**src/rtl/div_pkg.sv**
```systemverilog
// Shared types and constants for the iterative divider controller.
// DIV_WIDTH is the default operand width; DIV_LAT is start-to-done latency in cycles.
package div_pkg;

    localparam int DIV_WIDTH  = 32;
    localparam int ITER_CNT_W = $clog2(DIV_WIDTH);
    localparam int DIV_LAT    = DIV_WIDTH + 2;

    typedef enum logic [1:0] {
        IDLE = 2'd0,
        PREP = 2'd1,
        RUN  = 2'd2,
        FIX  = 2'd3
    } state_t;

endpackage

```
**src/rtl/div_ctrl_if.sv**
```systemverilog
// Request/result bundle between the control unit (master) and the divider (slave).
interface div_ctrl_if #(parameter int WIDTH = 32);

    logic             start;
    logic             op_signed;
    logic [WIDTH-1:0] dividend;
    logic [WIDTH-1:0] divisor;
    logic             busy;
    logic             done;
    logic [WIDTH-1:0] hi;
    logic [WIDTH-1:0] lo;
    logic             div_zero;

    modport master (
        output start, op_signed, dividend, divisor,
        input  busy, done, hi, lo, div_zero
    );

    modport slave (
        input  start, op_signed, dividend, divisor,
        output busy, done, hi, lo, div_zero
    );

endinterface

```
**src/rtl/div_core.sv**
```systemverilog
// Unsigned restoring divide datapath: one subtract/restore/shift per step.
// After WIDTH steps, quotient and remainder hold the unsigned result.
module div_core #(
    parameter int WIDTH = 32
) (
    input  logic             clk,
    input  logic             reset,
    input  logic             load,
    input  logic             step,
    input  logic [WIDTH-1:0] dividend,
    input  logic [WIDTH-1:0] divisor,
    output logic [WIDTH-1:0] quotient,
    output logic [WIDTH-1:0] remainder
);

    logic [WIDTH-1:0] quo_reg;
    logic [WIDTH-1:0] rem_reg;
    logic [WIDTH-1:0] dvs_reg;
    logic [WIDTH:0]   shifted;
    logic [WIDTH:0]   diff;

    // The remainder stays below the divisor, so the shifted value and difference fit in WIDTH+1 bits.
    assign shifted = {rem_reg, quo_reg[WIDTH-1]};
    assign diff    = shifted - {1'b0, dvs_reg};

    always_ff @(posedge clk) begin
        if (reset) begin
            quo_reg <= '0;
            rem_reg <= '0;
            dvs_reg <= '0;
        end else if (load) begin
            quo_reg <= dividend;
            rem_reg <= '0;
            dvs_reg <= divisor;
        end else if (step) begin
            if (!diff[WIDTH]) begin
                rem_reg <= diff[WIDTH-1:0];
                quo_reg <= {quo_reg[WIDTH-2:0], 1'b1};
            end else begin
                rem_reg <= shifted[WIDTH-1:0];
                quo_reg <= {quo_reg[WIDTH-2:0], 1'b0};
            end
        end
    end

    assign quotient  = quo_reg;
    assign remainder = rem_reg;

endmodule

```
**src/rtl/div_ctrl.sv**
```systemverilog
// DIV/DIVU sequencer: FSM, iteration counter, signed fix-up and HI/LO registers.
// Define DIV_FAST_ZERO_EN to let a zero dividend skip the RUN iterations.
module div_ctrl
    import div_pkg::*;
#(
    parameter int WIDTH           = DIV_WIDTH,
    parameter bit DIV_ZERO_STICKY = 1'b0
) (
    input  logic       clk,
    input  logic       reset,
    div_ctrl_if.slave  bus
);

    localparam int CNT_W = $clog2(WIDTH);

    state_t           state;
    state_t           state_nxt;
    logic [WIDTH-1:0] a_reg;
    logic [WIDTH-1:0] b_reg;
    logic             sgn_reg;
    logic             q_neg;
    logic             r_neg;
    logic [CNT_W-1:0] cnt;
    logic             accept;
    logic             zero_trap;
    logic             core_load;
    logic             core_step;
    logic [WIDTH-1:0] a_abs;
    logic [WIDTH-1:0] b_abs;
    logic [WIDTH-1:0] quotient;
    logic [WIDTH-1:0] remainder;
    logic [WIDTH-1:0] hi_reg;
    logic [WIDTH-1:0] lo_reg;
    logic             done_reg;
    logic             div_zero_reg;

    assign a_abs = (sgn_reg && a_reg[WIDTH-1]) ? -a_reg : a_reg;
    assign b_abs = (sgn_reg && b_reg[WIDTH-1]) ? -b_reg : b_reg;

    div_core #(.WIDTH(WIDTH)) u_core (
        .clk       (clk),
        .reset     (reset),
        .load      (core_load),
        .step      (core_step),
        .dividend  (a_abs),
        .divisor   (b_abs),
        .quotient  (quotient),
        .remainder (remainder)
    );

    always_ff @(posedge clk) begin
        if (reset) state <= IDLE;
        else       state <= state_nxt;
    end

    always_comb begin
        state_nxt = state;
        accept    = 1'b0;
        zero_trap = 1'b0;
        core_load = 1'b0;
        core_step = 1'b0;
        case (state)
            IDLE: begin
                if (bus.start) begin
                    if (bus.divisor == '0) begin
                        zero_trap = 1'b1;
                    end else begin
                        accept    = 1'b1;
                        state_nxt = PREP;
                    end
                end
            end
            PREP: begin
                core_load = 1'b1;
                state_nxt = RUN;
`ifdef DIV_FAST_ZERO_EN
                if (a_reg == '0) state_nxt = FIX;
`endif
            end
            RUN: begin
                core_step = 1'b1;
                if (cnt == CNT_W'(WIDTH - 1)) state_nxt = FIX;
            end
            FIX:     state_nxt = IDLE;
            default: state_nxt = IDLE;
        endcase
    end

    // Signs are resolved when the core loads; the fix-up undoes them on the way into HI/LO.
    always_ff @(posedge clk) begin
        if (reset) begin
            a_reg        <= '0;
            b_reg        <= '0;
            sgn_reg      <= 1'b0;
            q_neg        <= 1'b0;
            r_neg        <= 1'b0;
            cnt          <= '0;
            hi_reg       <= '0;
            lo_reg       <= '0;
            done_reg     <= 1'b0;
            div_zero_reg <= 1'b0;
        end else begin
            if (accept) begin
                a_reg   <= bus.dividend;
                b_reg   <= bus.divisor;
                sgn_reg <= bus.op_signed;
            end
            if (core_load) begin
                q_neg <= sgn_reg & (a_reg[WIDTH-1] ^ b_reg[WIDTH-1]);
                r_neg <= sgn_reg & a_reg[WIDTH-1];
                cnt   <= '0;
            end
            if (core_step) cnt <= cnt + CNT_W'(1);
            if (state == FIX) begin
                lo_reg <= q_neg ? -quotient : quotient;
                hi_reg <= r_neg ? -remainder : remainder;
            end
            done_reg <= (state == FIX);
            if (DIV_ZERO_STICKY) begin
                if (accept)         div_zero_reg <= 1'b0;
                else if (zero_trap) div_zero_reg <= 1'b1;
            end else begin
                div_zero_reg <= zero_trap;
            end
        end
    end

    assign bus.busy     = (state != IDLE);
    assign bus.done     = done_reg;
    assign bus.hi       = hi_reg;
    assign bus.lo       = lo_reg;
    assign bus.div_zero = div_zero_reg;

endmodule

```
**src/flat_wrapper.sv**
```systemverilog
// flat-port wrapper written by rule: the top's interface ports become plain ports
module div_ctrl_flat import div_pkg::*;
#(
    parameter int WIDTH           = DIV_WIDTH,
    parameter bit DIV_ZERO_STICKY = 1'b0
)
  (clk, reset, bus_start, bus_op_signed, bus_dividend, bus_divisor, bus_busy, bus_done, bus_hi, bus_lo, bus_div_zero);
  div_ctrl_if #(.WIDTH(WIDTH)) bus_i ();
  input  logic clk;
  input  logic reset;
  input wire logic [$bits(bus_i.start)-1:0] bus_start;
  input wire logic [$bits(bus_i.op_signed)-1:0] bus_op_signed;
  input wire logic [$bits(bus_i.dividend)-1:0] bus_dividend;
  input wire logic [$bits(bus_i.divisor)-1:0] bus_divisor;
  output wire logic [$bits(bus_i.busy)-1:0] bus_busy;
  output wire logic [$bits(bus_i.done)-1:0] bus_done;
  output wire logic [$bits(bus_i.hi)-1:0] bus_hi;
  output wire logic [$bits(bus_i.lo)-1:0] bus_lo;
  output wire logic [$bits(bus_i.div_zero)-1:0] bus_div_zero;
  assign bus_i.start = bus_start;
  assign bus_i.op_signed = bus_op_signed;
  assign bus_i.dividend = bus_dividend;
  assign bus_i.divisor = bus_divisor;
  assign bus_busy = bus_i.busy;
  assign bus_done = bus_i.done;
  assign bus_hi = bus_i.hi;
  assign bus_lo = bus_i.lo;
  assign bus_div_zero = bus_i.div_zero;
  div_ctrl #(.WIDTH(WIDTH), .DIV_ZERO_STICKY(DIV_ZERO_STICKY)) u_core (.clk(clk), .reset(reset), .bus(bus_i));
endmodule
```
**config.mk**
```make
export PLATFORM = ihp-sg13g2
export DESIGN_NAME = div_ctrl_flat
export DESIGN_NICKNAME = d
export VERILOG_FILES = /design/src/rtl/div_pkg.sv /design/src/rtl/div_ctrl_if.sv /design/src/rtl/div_core.sv /design/src/rtl/div_ctrl.sv /design/src/flat_wrapper.sv
export SDC_FILE = /design/constraint.sdc
export NUM_CORES = 1
export LEC_CHECK = 0
export CORE_UTILIZATION = 58
export CTS_CLUSTER_SIZE = 7
export DETAILED_ROUTE_END_ITERATION = 12
export DONT_BUFFER_PORTS = 1
export HOLD_SLACK_MARGIN = 0.08
export PLACE_DENSITY = 0.85
export SLEW_MARGIN = 20
export SYNTH_ARGS = -nofsm -noshare
export SYNTH_HDL_FRONTEND = slang
export SYNTH_SLANG_ARGS = --single-unit
```
**constraint.sdc**
```tcl
create_clock -name clk -period 7.2 [get_ports clk]
set_input_delay 1.08 -clock clk [delete_from_list [all_inputs] [get_ports clk]]
set_output_delay 1.08 -clock clk [all_outputs]
set_load 0.005 [all_outputs]
```
==> results of run 1 <==
-- per-stage QoR --
step | area (um^2) | std cells
after floorplan | 29500 | 2253
after global placement | 28600 | 2139
after detailed placement | 28600 | 2139
after CTS | 30600 | 2189
after global routing | 30600 | 2189
final | 30600 | 2189
-- report_power, final --
group / total (uW) / internal, uW / switching, uW
Combinational: 517 / 210 / 307
Sequential: 1920 / 1870 / 59.0
Clock: 1310 / 895 / 412
Total: 3750 / 2970 / 778
-- layout make-up --
cell class / count / area [um^2]
clock buffer: 49 / 2030
clock inverter: 1 / 7.26
fill: 2368 / 16400
inverter: 60 / 327
multi-input combinational: 1479 / 14000
sequential: 236 / 11600
tie: 236 / 1710
timing repair buffer: 128 / 929
-- worst register-to-register path, stage by stage, from the launching register on --
cell and delay (ns):
dfrbpq_1 0.20, nor2b_1 0.20, a221oi_1 0.15, o21ai_1 0.34, nor2_1 0.10, or4_1 0.23, a221oi_1 0.27, o21ai_1 0.17
mux2_1 0.22, nor2_1 0.30, buf_1 0.25, nand4_1 0.15, a21o_1 0.15, nand4_1 0.04
-- cell usage after synthesis (all sizes together) --
master | n | area (um^2)
xor2 | 57 | 827
inv | 60 | 327
mux2 | 6 | 109
buf | 242 | 1840
or2 | 18 | 163
nand2 | 248 | 1800
nand4 | 18 | 196
nand3 | 33 | 299
tiehi | 1 | 7.26
dfrbpq | 236 | 11600
nand2b | 48 | 435
or4 | 13 | 189
a22oi | 8 | 86.8
a21o | 15 | 191
a21oi | 186 | 1690
and4 | 2 | 29.0
nor2b | 61 | 553
and2 | 15 | 136
a221oi | 34 | 494
nor2 | 294 | 2130
xnor2 | 120 | 1740
o21ai | 111 | 1010
and3 | 9 | 114
nand3b | 8 | 102
nor4 | 30 | 403
or3 | 10 | 127
nor3 | 135 | 1220
-- kinds of logic (layout without fill, tap and decap cells) --
| logic type | count (synthesis) | count (layout) |
|---|---|---|
| XOR/XNOR | 177 | 177 |
| buffers and inverters | 302 | 238 |
| other | 1 | 236 |
| flip-flops | 236 | 236 |
| multiplexers | 6 | 6 |
| AO/OA/AOI/OAI | 354 | 354 |
| AND/OR/NAND/NOR | 942 | 942 |
-- metal layers --
metal | up-vias | GRT usage | wire length (um)
Metal4 | 5 | 0.00134 | 1810
Metal5 | - | 0 | 35
Metal2 | 5806 | 0.249 | 25200
Metal1 | 6911 | - | -
Metal3 | 383 | 0.180 | 25300
-- worst max path at each step --
stage,slack (ns),startpoint,to
after floorplan,4.76,u_core.u_core.quotient[0],u_core.bus.lo[31]
after global placement,4.28,bus_divisor[31],u_core.a_reg[9]
after detailed placement,4.19,bus_divisor[31],u_core.a_reg[10]
after CTS,4.33,u_core.u_core.dvs_reg[0],u_core.u_core.remainder[29]
after global routing,4.09,u_core.u_core.dvs_reg[0],u_core.u_core.remainder[27]
final,4.29,u_core.u_core.dvs_reg[0],u_core.u_core.remainder[29]
==> metrics.md, run 1 <==
| Metric | Value |
|---|---|
| Status | finished clean |
| Rows | 57 |
| Die H | between 200 and 300 um |
| CP max stage cell | o21ai_1 |
| Initial Util | 0.590 |
| Mean Syn Cell Area | 13.8 um^2 |
| CTS clk-pin slew, worst paths | ~0.020 ns |
| Tapcells | 0 |
| Startpoint Class | flop |
| CTS Root Cell | buf_8 |
| Crit path depth | 13 |
| Largest net degree at the start of global routing | about 180 |
| DR WL/cell | approximately 24 um |
| Worst skew pair latency | slightly above 0.3 ns |
| Worst stage delay on the critical path | 0.34 ns |
| Area fraction in compound gates after synthesis | 0.125 |
| DRT Pass-1 Iters | 5 |
| Most frequent cells in the layout | nor2_1 (294), nand2_1 (248), dfrbpq_1 (236), tiehi (236), a21oi_1 (186) |
| GPL Wtd Cong | around 0.52 |
| Required time of the critical path | approximately 7.4 ns |
| Post-route clock period utilization | 0.404 |
| PortBufs | 0 |
| Nets | between 2000 and 2500 |
| WHS Path Cells | 2 |
| Crit-path max FO | 8 |
| Netlist Area Pre-Place | 27800 um^2 |
| Vias in the first global route | around 13000 |
| DIE WIDTH | approximately 250 um |
| Initial antenna violation count | 0 |
| Total Routing Usage GR | 0.106 |
| Worst setup EP type | flop |
| Critical-path cell list | nor2b_1 -> a221oi_1 -> o21ai_1 -> nor2_1 -> or4_1 -> a221oi_1 -> o21ai_1 -> mux2_1 -> nor2_1 -> buf_1 -> nand4_1 -> a21o_1 -> nand4_1 |
| Hold_ws | between 0.2 and 0.3 ns |
| Hold endpoint | u_core.b_reg[13] |
| Antenna Cells | 0 |
| Max cap viols | 0 |
| R2R Setup Slk | between 4 and 5 ns |
| H-tree levels | 3 |
| DRC Markers | 0 |
| Min Tclk post-route | slightly below 3 ns |
| Cells after Synth | a little over 2000 |
| Pre-CTS WS | approximately 4.2 ns |
| Worst-margin pin slew | 0.382 ns |
| Kind of critical path | reg2reg |
| Post-CTS setup buffers | 0 |
| Synth unique cells | 31 |
| Yosys warnings | 1 |
| Largest family of logic cells by synthesized area | simple AND/OR/NAND/NOR gates |
| Pleak | 1.18 uW |
| Layout cell share with drive strength beyond 1 | 0.0260 |
| Global route overflow | 0 |
| Fmax | around 0.34 GHz |
| Final core occ | 0.651 |
| Multiplexer share of the synthesized area | 0.00392 |
| CTS sink cnt | 236 |
| # hold bufs at CTS | 0 |
| Reg2reg path depth | 13 |
| CTS Buf Count | 43 |
| RSZ-0062 raised after global routing | no |
| Commonest non-fill, non-tap cell in the layout | nor2_1 |
| Die Area | 64500 um^2 |
| Post-cts resize count | 0 |
| Register area share after synthesis | 0.416 |
| CTS Buffer Depth | 3 |
| Bufs and invs on worst path | 1 |
| CTS tree | done |
| R2r endpoint | u_core.u_core.remainder[29] |
| Flops & latches, synth | 236 |
| Io pins | around 140 |
| Max-fanout violation count | 0 |
| CP Data Arrival Time | around 3.1 ns |
| Syn-to-layout area delta | 10.2% |
| Worst VDD drop | between 4 and 5 mV |
| Final Hold Viols | 0 |
| Finish-stage setup viols | 0 |
| Slew HR | 0.847 |
| Worst r2r src | u_core.u_core.dvs_reg[0] |
| Overall power after layout | between 3000 and 4000 uW |
| Global-route wire length before repair | roughly 83 mm |
| Simple-gate share of the synthesized area | 0.285 |
| XOR/XNOR share of the synthesized area | 0.0925 |
| Worst hold path type | reg2reg |
| Max Clock Skew | approximately 0.015 ns |
| WL final | approximately 52 mm |
| Via density | between 5 and 6 |
| HP Start | u_core.b_reg[13] |
| Setup WS post-layout | 4.29 ns |
| CP delay by family, top | compound AO/OA/AOI/OAI gates |
| Max Slew Vio Count | 0 |
| HPWL after DPL | approximately 41 mm |
| Final ANT Viol Nets | 0 |
| Initial DRC Count | 733 |
| Final setup TNS | 0 ns |
| Core Footprint | between 40000 and 50000 um^2 |
| Pwr Density | 122 nW/um^2 |
| Vias | 13105 |
No activity file was read; power rests on OpenSTA's default activity.
==> run 2: changes to the inputs <==
--- a/config.mk
+++ b/config.mk
@@ -5,12 +5,13 @@
 export SDC_FILE = /design/constraint.sdc
 export NUM_CORES = 1
 export LEC_CHECK = 0
-export CORE_UTILIZATION = 58
+export ABC_AREA = 1
+export CORE_UTILIZATION = 57
 export CTS_CLUSTER_SIZE = 7
 export DETAILED_ROUTE_END_ITERATION = 12
 export DONT_BUFFER_PORTS = 1
 export HOLD_SLACK_MARGIN = 0.08
-export PLACE_DENSITY = 0.85
+export PLACE_DENSITY = 0.87
 export SLEW_MARGIN = 20
 export SYNTH_ARGS = -nofsm -noshare
 export SYNTH_HDL_FRONTEND = slang
==> constraint.sdc (replaced) <==
create_clock -name clk -period 2.6 [get_ports clk]
set_input_delay 0.39 -clock clk [delete_from_list [all_inputs] [get_ports clk]]
set_output_delay 0.39 -clock clk [all_outputs]
set_load 0.005 [all_outputs]
==> run 2 against run 1 <==
Net effect: the flow now finishes with violations (setup timing); worst setup slack got worse by 5.5 ns; via count rose by 43%; synthesized area fell by 11%; core utilization rose by 15 points; critical path depth rose by 19; power rose to 6.2 times the previous value; worst hold slack got worse by 0.14 ns; count of clock-buffer cells in the layout rose by 2; sequential share of layout area fell by 3.4 points; first-iteration DRC count rose to 4.0 times the previous value; final cell count rose by 18%; largest cell class unchanged; highest routed layer unchanged.
==> metrics.md, run 2 <==
| Metric | Value |
|---|---|
| Yosys top cell area share | 0.470 (+0.0536) |
| Slew HR | 0.799 (-0.0488) |
| Combinational share of power | 0.586 (+0.448) |
| Total Routing Usage GR | 0.190 (+0.0845) |
| Status | complete, but fails checks |
| Kind of critical path | reg2reg |
| WL final | 95.3 mm (+82%) |
| Die H | 243 um (-4.4%) |
| Nets | 2642 (+17%) |
| Global-route wire length before repair | 128 mm (+54%) |
| Worst hold path type | in2reg |
| Failing checks | setup timing |
| Via density | 7.25 (+21%) |
| Pint | 14300 uW (+380%) |
| Max-fanout violation count | 0 (unchanged) |
| Worst setup EP type | flop |
| CP Data Arrival Time | 4.00 ns (+0.92 ns) |
| Metal2 Wirelength | 35.9 mm (+43%) |
| Commonest cells post-synth | nand2_1 (284), dfrbpq_1 (236), a21oi_1 (184), inv_1 (179), o21ai_1 (175) |
| HPWL after DPL | 42.0 mm (+2.2%) |
| Finish-stage setup viols | 85 (+85) |
| Syn-to-layout area delta | 36.9% |
| CP most frequent cell | nor3_2 |
| DRT Pass-1 Iters | 5 (unchanged) |
| Global route overflow | 0 (unchanged) |
| Setup WS post-layout | -1.24 ns (-5.53 ns) |
| PortBufs | 0 (unchanged) |
| Power share of the sequential group | 0.250 (-0.263) |
| CP delay by family, top | simple AND/OR/NAND/NOR gates |
| Tapcells | 0 (unchanged) |
| Top-count cell post-synth | nand2_1 |
| Pleak | 0.855 uW (-28%) |
| Netlist Area Pre-Place | 24600 um^2 (-11%) |
| Core Footprint | 42300 um^2 (-10%) |
| Yosys warnings | 1 (unchanged) |
| Worst stage delay on the critical path | 0.24 ns (-0.10 ns) |
| Max Slew Vio Count | 0 (unchanged) |
| Crit-path max FO | 3 (-5) |
| Synth top area cells | dfrbpq_1 (47%), nand2_1 (8.4%), a21oi_1 (6.8%) |
| CP max stage cell | o21ai_1 |
| H-tree levels | 3 (unchanged) |
| Layout cell share with drive strength beyond 1 | 0.136 (+0.110) |
| Pre-CTS WS | -0.374 ns (-4.56 ns) |
| Vias | 18705 (+43%) |
| Register Area | 11600 um^2 (+0.17%) |
| DR WL/cell | 36.9 um (+54%) |
| Initial Util | 0.582 (-0.00890) |
| CTS Buffer Depth | 3 (unchanged) |
| Commonest non-fill, non-tap cell in the layout | buf_1 |
| CTS tree | done |
| CTS Root Cell | buf_8 |
| Metal3 wire len | 37.3 mm (+47%) |
| Clock power frac | 0.164 (-0.185) |
| Rows | 54 (-5.3%) |
| Worst VDD drop | 12.7 mV (+210%) |
| CTS clk-pin slew, worst paths | 0.03 ns (about the same) |
| Most frequent cells in the layout | buf_1 (576), tiehi (236), dfrbpq_1 (225), nand2_1 (204), o21ai_1 (175) |
| Switch Pwr | 8920 uW (+1000%) |
| Startpoint Class | flop |
| Metal4 WL | 21.2 mm (+1100%) |
| Worst-margin pin slew | 0.505 ns (+0.122 ns) |
| Post-route clock period utilization | 1.48 (+1.07) |
| Top FF cell, synth | dfrbpq_1 |
| GPL Wtd Cong | 0.532 (+2.2%) |
| Final core occ | 0.796 (+0.145) |
| Fmax | 0.260 GHz (-24%) |
| Die Area | 59000 um^2 (-8.5%) |
| Final Hold Viols | 0 (unchanged) |
| DRC Markers | 0 (unchanged) |
| Final ANT Viol Nets | 0 (unchanged) |
| Overall power after layout | 23200 uW (+520%) |
| Largest net degree at the start of global routing | 44 (-75%) |
| Multi-input gate area | 11800 um^2 (-16%) |
| RSZ-0062 raised after global routing | yes |
| Initial antenna violation count | 0 (unchanged) |
| Max cap viols | 0 (unchanged) |
| Register area share after synthesis | 0.470 (+0.0536) |
| Required time of the critical path | 2.76 ns (-4.62 ns) |
| Flops & latches, synth | 236 (unchanged) |
| Worst skew pair latency | 0.31 ns (about the same) |
| Bufs and invs on worst path | 9 (+8) |
| CTS Buf Count | 43 (unchanged) |
| DIE WIDTH | 243 um (-4.4%) |
| Cells after Synth | 1747 (-13%) |
| Mean Syn Cell Area | 14.1 um^2 (+2.3%) |
| Min Tclk post-route | 3.84 ns (+0.932 ns) |
| CTS sink cnt | 236 (unchanged) |
| Net Sw Frac | 0.385 (+0.177) |
| Synth area leader | dfrbpq_1 |
| Synth unique cells | 28 (-9.7%) |
| Initial DRC Count | 2945 (+300%) |
| Io pins | 135 (unchanged) |
| Vias in the first global route | 17057 (+30%) |
| Pwr Density | 688 nW/um^2 (+460%) |
| Filler Cell Count | 1324 (-44%) |
| Max Clock Skew | 0.0108 ns (-0.00441 ns) |
| Final setup TNS | -58.72 ns (-58.72 ns) |
| Antenna Cells | 0 (unchanged) |
## run 2: changes by cell type after synthesis, sizes merged, moves of 32 or more
cell,previous run,this run
nor2,294,134
xor2,57,22
buf,242,105
nand3,33,131
nand2,248,286
a22oi,8,98
nor3,135,22
inv,60,193
o21ai,111,175
a221oi,34,2
xnor2,120,69
nor2b,61,4
## run 2: final timing paths
| kind | from | cells after the start | end | slack [ns] |
|---|---|---|---|---|
| setup / recovery | u_core.u_core.remainder[0] | 32 | u_core.bus.hi[31] | -1.24 |
| hold / removal | reset | 1 | u_core.u_core.quotient[24] | 0.16 |
| setup reg to reg | u_core.u_core.remainder[0] | 32 | u_core.bus.hi[31] | -1.24 |
| hold reg to reg | u_core.u_core.remainder[30] | 2 | u_core.u_core.remainder[30] | 0.32 |
## run 2: cells by family (layout without fill, tap and decap cells)
family                    count (synthesis)  count (layout)  synth area share
AOI/OAI and AO/OA                       462             462             0.178
xor gates and xnor gates                 91              91            0.0537
buffers and inverters                   298             897            0.0751
DFF                                     236             236             0.470
other                                     1             236          0.000295
and+or+nand+nor                         659             659             0.223
## run 2: power by group through the flow
stage,Sequential (uW),Combinational (uW),Clock [uW]
after global routing,5820,14000,3880
after global placement,5730,5800,0
after detailed placement,5750,6100,0
after CTS,5720,10600,3630
after floorplan,5640,3960,0
final,5800,13600,3790
## run 2: final cells by class
cell class	instances	area share
multi-input cells	1212	0.350
flip-flops and latches	236	0.344
repair buffers	652	0.161
clock buffers	51	0.0606
tie cells	236	0.0508
inverters	193	0.0334
clock inverters	1	0.000215
## run 2: what timing repair did
item,4_1_cts,5_1_grt
setup buffers,470,144
setup endpoints to repair,56,97
resized for setup,92,157
hold buffers,0,0
pin swaps,88,118
hold endpoints to repair,0,0
## run 2: worst register-to-register path: cells and delay by family, from the launching register on
kind            cells  stage delay [ns]
buf+inv             9             0.57
flops               1             0.20
compound gates      3             0.54
xor+xnor            1             0.16
simple gates       19             2.24
## run 2: layer usage
layer   global-route usage  part of all wire  up-vias
Metal4              0.0564              0.22      195
Metal2               0.462              0.38     8429
Metal3               0.269              0.39     2628
Metal5            0.000297            0.0089        -
Metal1                   -                 -     7453
## run 2: stage by stage
stage / hold slack [ns] / cells / instance area [um^2]
6_report: 0.156 / 2581 / 33700
5_1_grt: 0.194 / 2581 / 33700
4_1_cts: 0.174 / 2688 / 33800
3_5_place_dp: 0.281 / 2171 / 28000
3_3_place_gp: 0.275 / 2171 / 28000
2_1_floorplan: 0.262 / 1982 / 26500
==> run 3: changes to the inputs <==
--- a/config.mk
+++ b/config.mk
@@ -11,7 +11,9 @@
 export DETAILED_ROUTE_END_ITERATION = 12
 export DONT_BUFFER_PORTS = 1
 export HOLD_SLACK_MARGIN = 0.08
+export MAX_ROUTING_LAYER = Metal4
 export PLACE_DENSITY = 0.87
+export REMOVE_ABC_BUFFERS = 1
 export SLEW_MARGIN = 20
 export SYNTH_ARGS = -nofsm -noshare
 export SYNTH_HDL_FRONTEND = slang
==> run 3 against run 2 <==
Net effect: the run still ends with setup timing unresolved; clock skew grew 0.0058 ns; count of clock-buffer cells in the layout shrank 2; register-to-register slack better by 0.09 ns; global-route usage is 9.7 points higher; flip-flop and latch count unchanged; sequential power shrank 1%; via count down 0.51%; non-clock buffer count is 109 higher.
==> metrics.md, run 3 (synthesized netlist as in run 2, its figures left out) <==
| Metric | Value |
|---|---|
| CTS Buffer Depth | 3 (unchanged) |
| Final setup TNS | -51.01 ns (+7.72 ns) |
| CTS Root Cell | buf_8 |
| Io pins | 135 (unchanged) |
| Pre-CTS WS | -0.607 ns (-0.234 ns) |
| Slew HR | 0.749 (-0.0500) |
| Busiest grt layer | Metal2 |
| Worst-margin pin slew | 0.630 ns (+0.125 ns) |
| CTS Buf Count | 43 (unchanged) |
| Nets | 2751 (+4.1%) |
| CTS tree | done |
| Vias in the first global route | 17485 (+2.5%) |
| RSZ-0062 raised after global routing | yes |
| HPWL after DPL | 42.1 mm (+0.33%) |
| Vias | 18610 (-0.51%) |
| Global-route wire length before repair | 137 mm (+7.0%) |
| Failing checks | setup timing |
| Required time of the critical path | 2.78 ns (+0.02 ns) |
| Via density | 6.92 (-4.5%) |
| # hold bufs at CTS | 0 (unchanged) |
| Kind of critical path | reg2reg |
| Min Tclk post-route | 3.75 ns (-0.0901 ns) |
| Post-place instance area | 28000 um^2 (about the same) |
| Initial antenna violation count | 0 (unchanged) |
| Final Hold Viols | 0 (unchanged) |
| Post-route clock period utilization | 1.44 (-0.0346) |
| Initial Util | 0.582 (unchanged) |
| WL final | 92.0 mm (-3.5%) |
| Total Routing Usage GR | 0.287 (+0.0966) |
| Worst hold path type | in2reg |
| Metal2 GRT Util | 0.512 (+0.0499) |
| Layout cell share with drive strength beyond 1 | 0.127 (-0.00876) |
| Most frequent cells in the layout | buf_1 (690), tiehi (236), dfrbpq_1 (231), nand2_1 (195), o21ai_1 (175) |
| Pwr Density | 640 nW/um^2 (-7.1%) |
| # placed instances | 2192 (+0.97%) |
| DIE WIDTH | 243 um (unchanged) |
| DR WL/cell | 34.2 um (-7.3%) |
| CP most frequent cell | buf_1 |
| CTS clk-pin slew, worst paths | 0.03 ns (about the same) |
| Worst stage delay on the critical path | 0.20 ns (-0.04 ns) |
| Commonest non-fill, non-tap cell in the layout | buf_1 |
| H-tree levels | 3 (unchanged) |
| Rows | 54 (unchanged) |
| Max Clock Skew | 0.0166 ns (+0.00578 ns) |
| Antenna Cells | 0 (unchanged) |
| Core Footprint | 42300 um^2 (unchanged) |
| Worst VDD drop | 17.8 mV (+40%) |
| Pleak | 0.804 uW (-6.0%) |
| CTS sink cnt | 236 (unchanged) |
| Final Non-Filler Cells | 2688 (+4.1%) |
| Max cap viols | 0 (unchanged) |
| DRC Markers | 0 (unchanged) |
| Finish-stage setup viols | 82 (-3.5%) |
| Largest net degree at the start of global routing | 44 (unchanged) |
| Global route overflow | 0 (unchanged) |
| CP Data Arrival Time | 3.93 ns (-0.07 ns) |
| GR Layer Usage Metal4 | 0.0800 (+0.0236) |
| Startpoint Class | flop |
| Initial DRC Count | 2737 (-7.1%) |
| Final instance area | 34300 um^2 (+1.7%) |
| Crit-path max FO | 2 (-1) |
| Status | complete, but fails checks |
| Setup WS post-layout | -1.15 ns (+0.0901 ns) |
| Syn-to-layout area delta | 39.1% |
| Die H | 243 um (unchanged) |
| Fmax | 0.267 GHz (+2.4%) |
| CP max stage cell | dfrbpq_1 |
| Max-fanout violation count | 0 (unchanged) |
| Worst skew pair latency | 0.32 ns (about the same) |
| PortBufs | 0 (unchanged) |
| Die Area | 59000 um^2 (unchanged) |
| Tapcells | 0 (unchanged) |
| Metal3 usage in global routing | 0.273 (+0.00420) |
| Filler Cell Count | 1377 (+4.0%) |
| GPL Wtd Cong | 0.625 (+18%) |
| Worst setup EP type | flop |
| DRT Pass-1 Iters | 9 (+4) |
| Final ANT Viol Nets | 0 (unchanged) |
| Max Slew Vio Count | 0 (unchanged) |
## run 3: cell count changes in the layout (fill, tap and decap cells not counted), sizes merged
cell	previous run	this run
buf	703	810
## run 3: worst max-delay path, delay by kind of cell, from the launching register on
kind,cells,cell delay [ns]
compound gates,1,0.11
flops,1,0.20
simple gates,5,0.44
xor+xnor,1,0.10
buf+inv,29,2.77
## run 3: worst paths after layout
path | from | to | slack (ns) | cells past startpoint
max | u_core.u_core.remainder[2] | u_core.u_core.remainder[4] | -1.15 | 36
min | reset | u_core.u_core.quotient[26] | 0.15 | 1
max reg2reg | u_core.u_core.remainder[2] | u_core.u_core.remainder[4] | -1.15 | 36
min reg2reg | u_core.b_reg[30] | u_core.b_reg[30] | 0.32 | 2
## run 3: layout make-up
cell class | instances | area, um^2 | share of cell area
Clock buffer | 49 | 2030 | 0.0592
Clock inverter | 1 | 7.26 | 0.000212
Inverter | 193 | 1110 | 0.0325
Multi-Input combinational cell | 1212 | 11800 | 0.345
Sequential cell | 236 | 11600 | 0.338
Tie cell | 236 | 1710 | 0.0500
Timing Repair Buffer | 761 | 5990 | 0.175
## run 3: timing repair
item	CTS	global route
setup buffers	547	118
endpoints found under the setup margin	69	91
hold endpoints to repair	0	0
pin swaps	50	116
resized for setup	100	137
cloned	0	0
## run 3: power breakdown
part	switching (uW)	internal, uW
Sequential	286	5450
Clock	1280	2480
Combinational	6910	5510
Total	8470	13400
## run 3: stage by stage
| step | hold WS, ns | util | power, uW |
|---|---|---|---|
| 2_1_floorplan | 0.261 | - | 8740 |
| 3_3_place_gp | 0.276 | 0.661 | 11400 |
| 3_5_place_dp | 0.294 | 0.661 | 11600 |
| 4_1_cts | 0.163 | 0.812 | 18600 |
| 5_1_grt | 0.161 | 0.809 | 22500 |
| 6_report | 0.149 | 0.809 | 21900 |
## run 3: layer usage
| metal | vias up | wire length, um | share of wire |
|---|---|---|---|
| Metal5 | - | 0 | 0 |
| Metal4 | 0 | 19700 | 0.21 |
| Metal3 | 2517 | 34000 | 0.37 |
| Metal2 | 8429 | 38300 | 0.42 |
| Metal1 | 7664 | - | - |
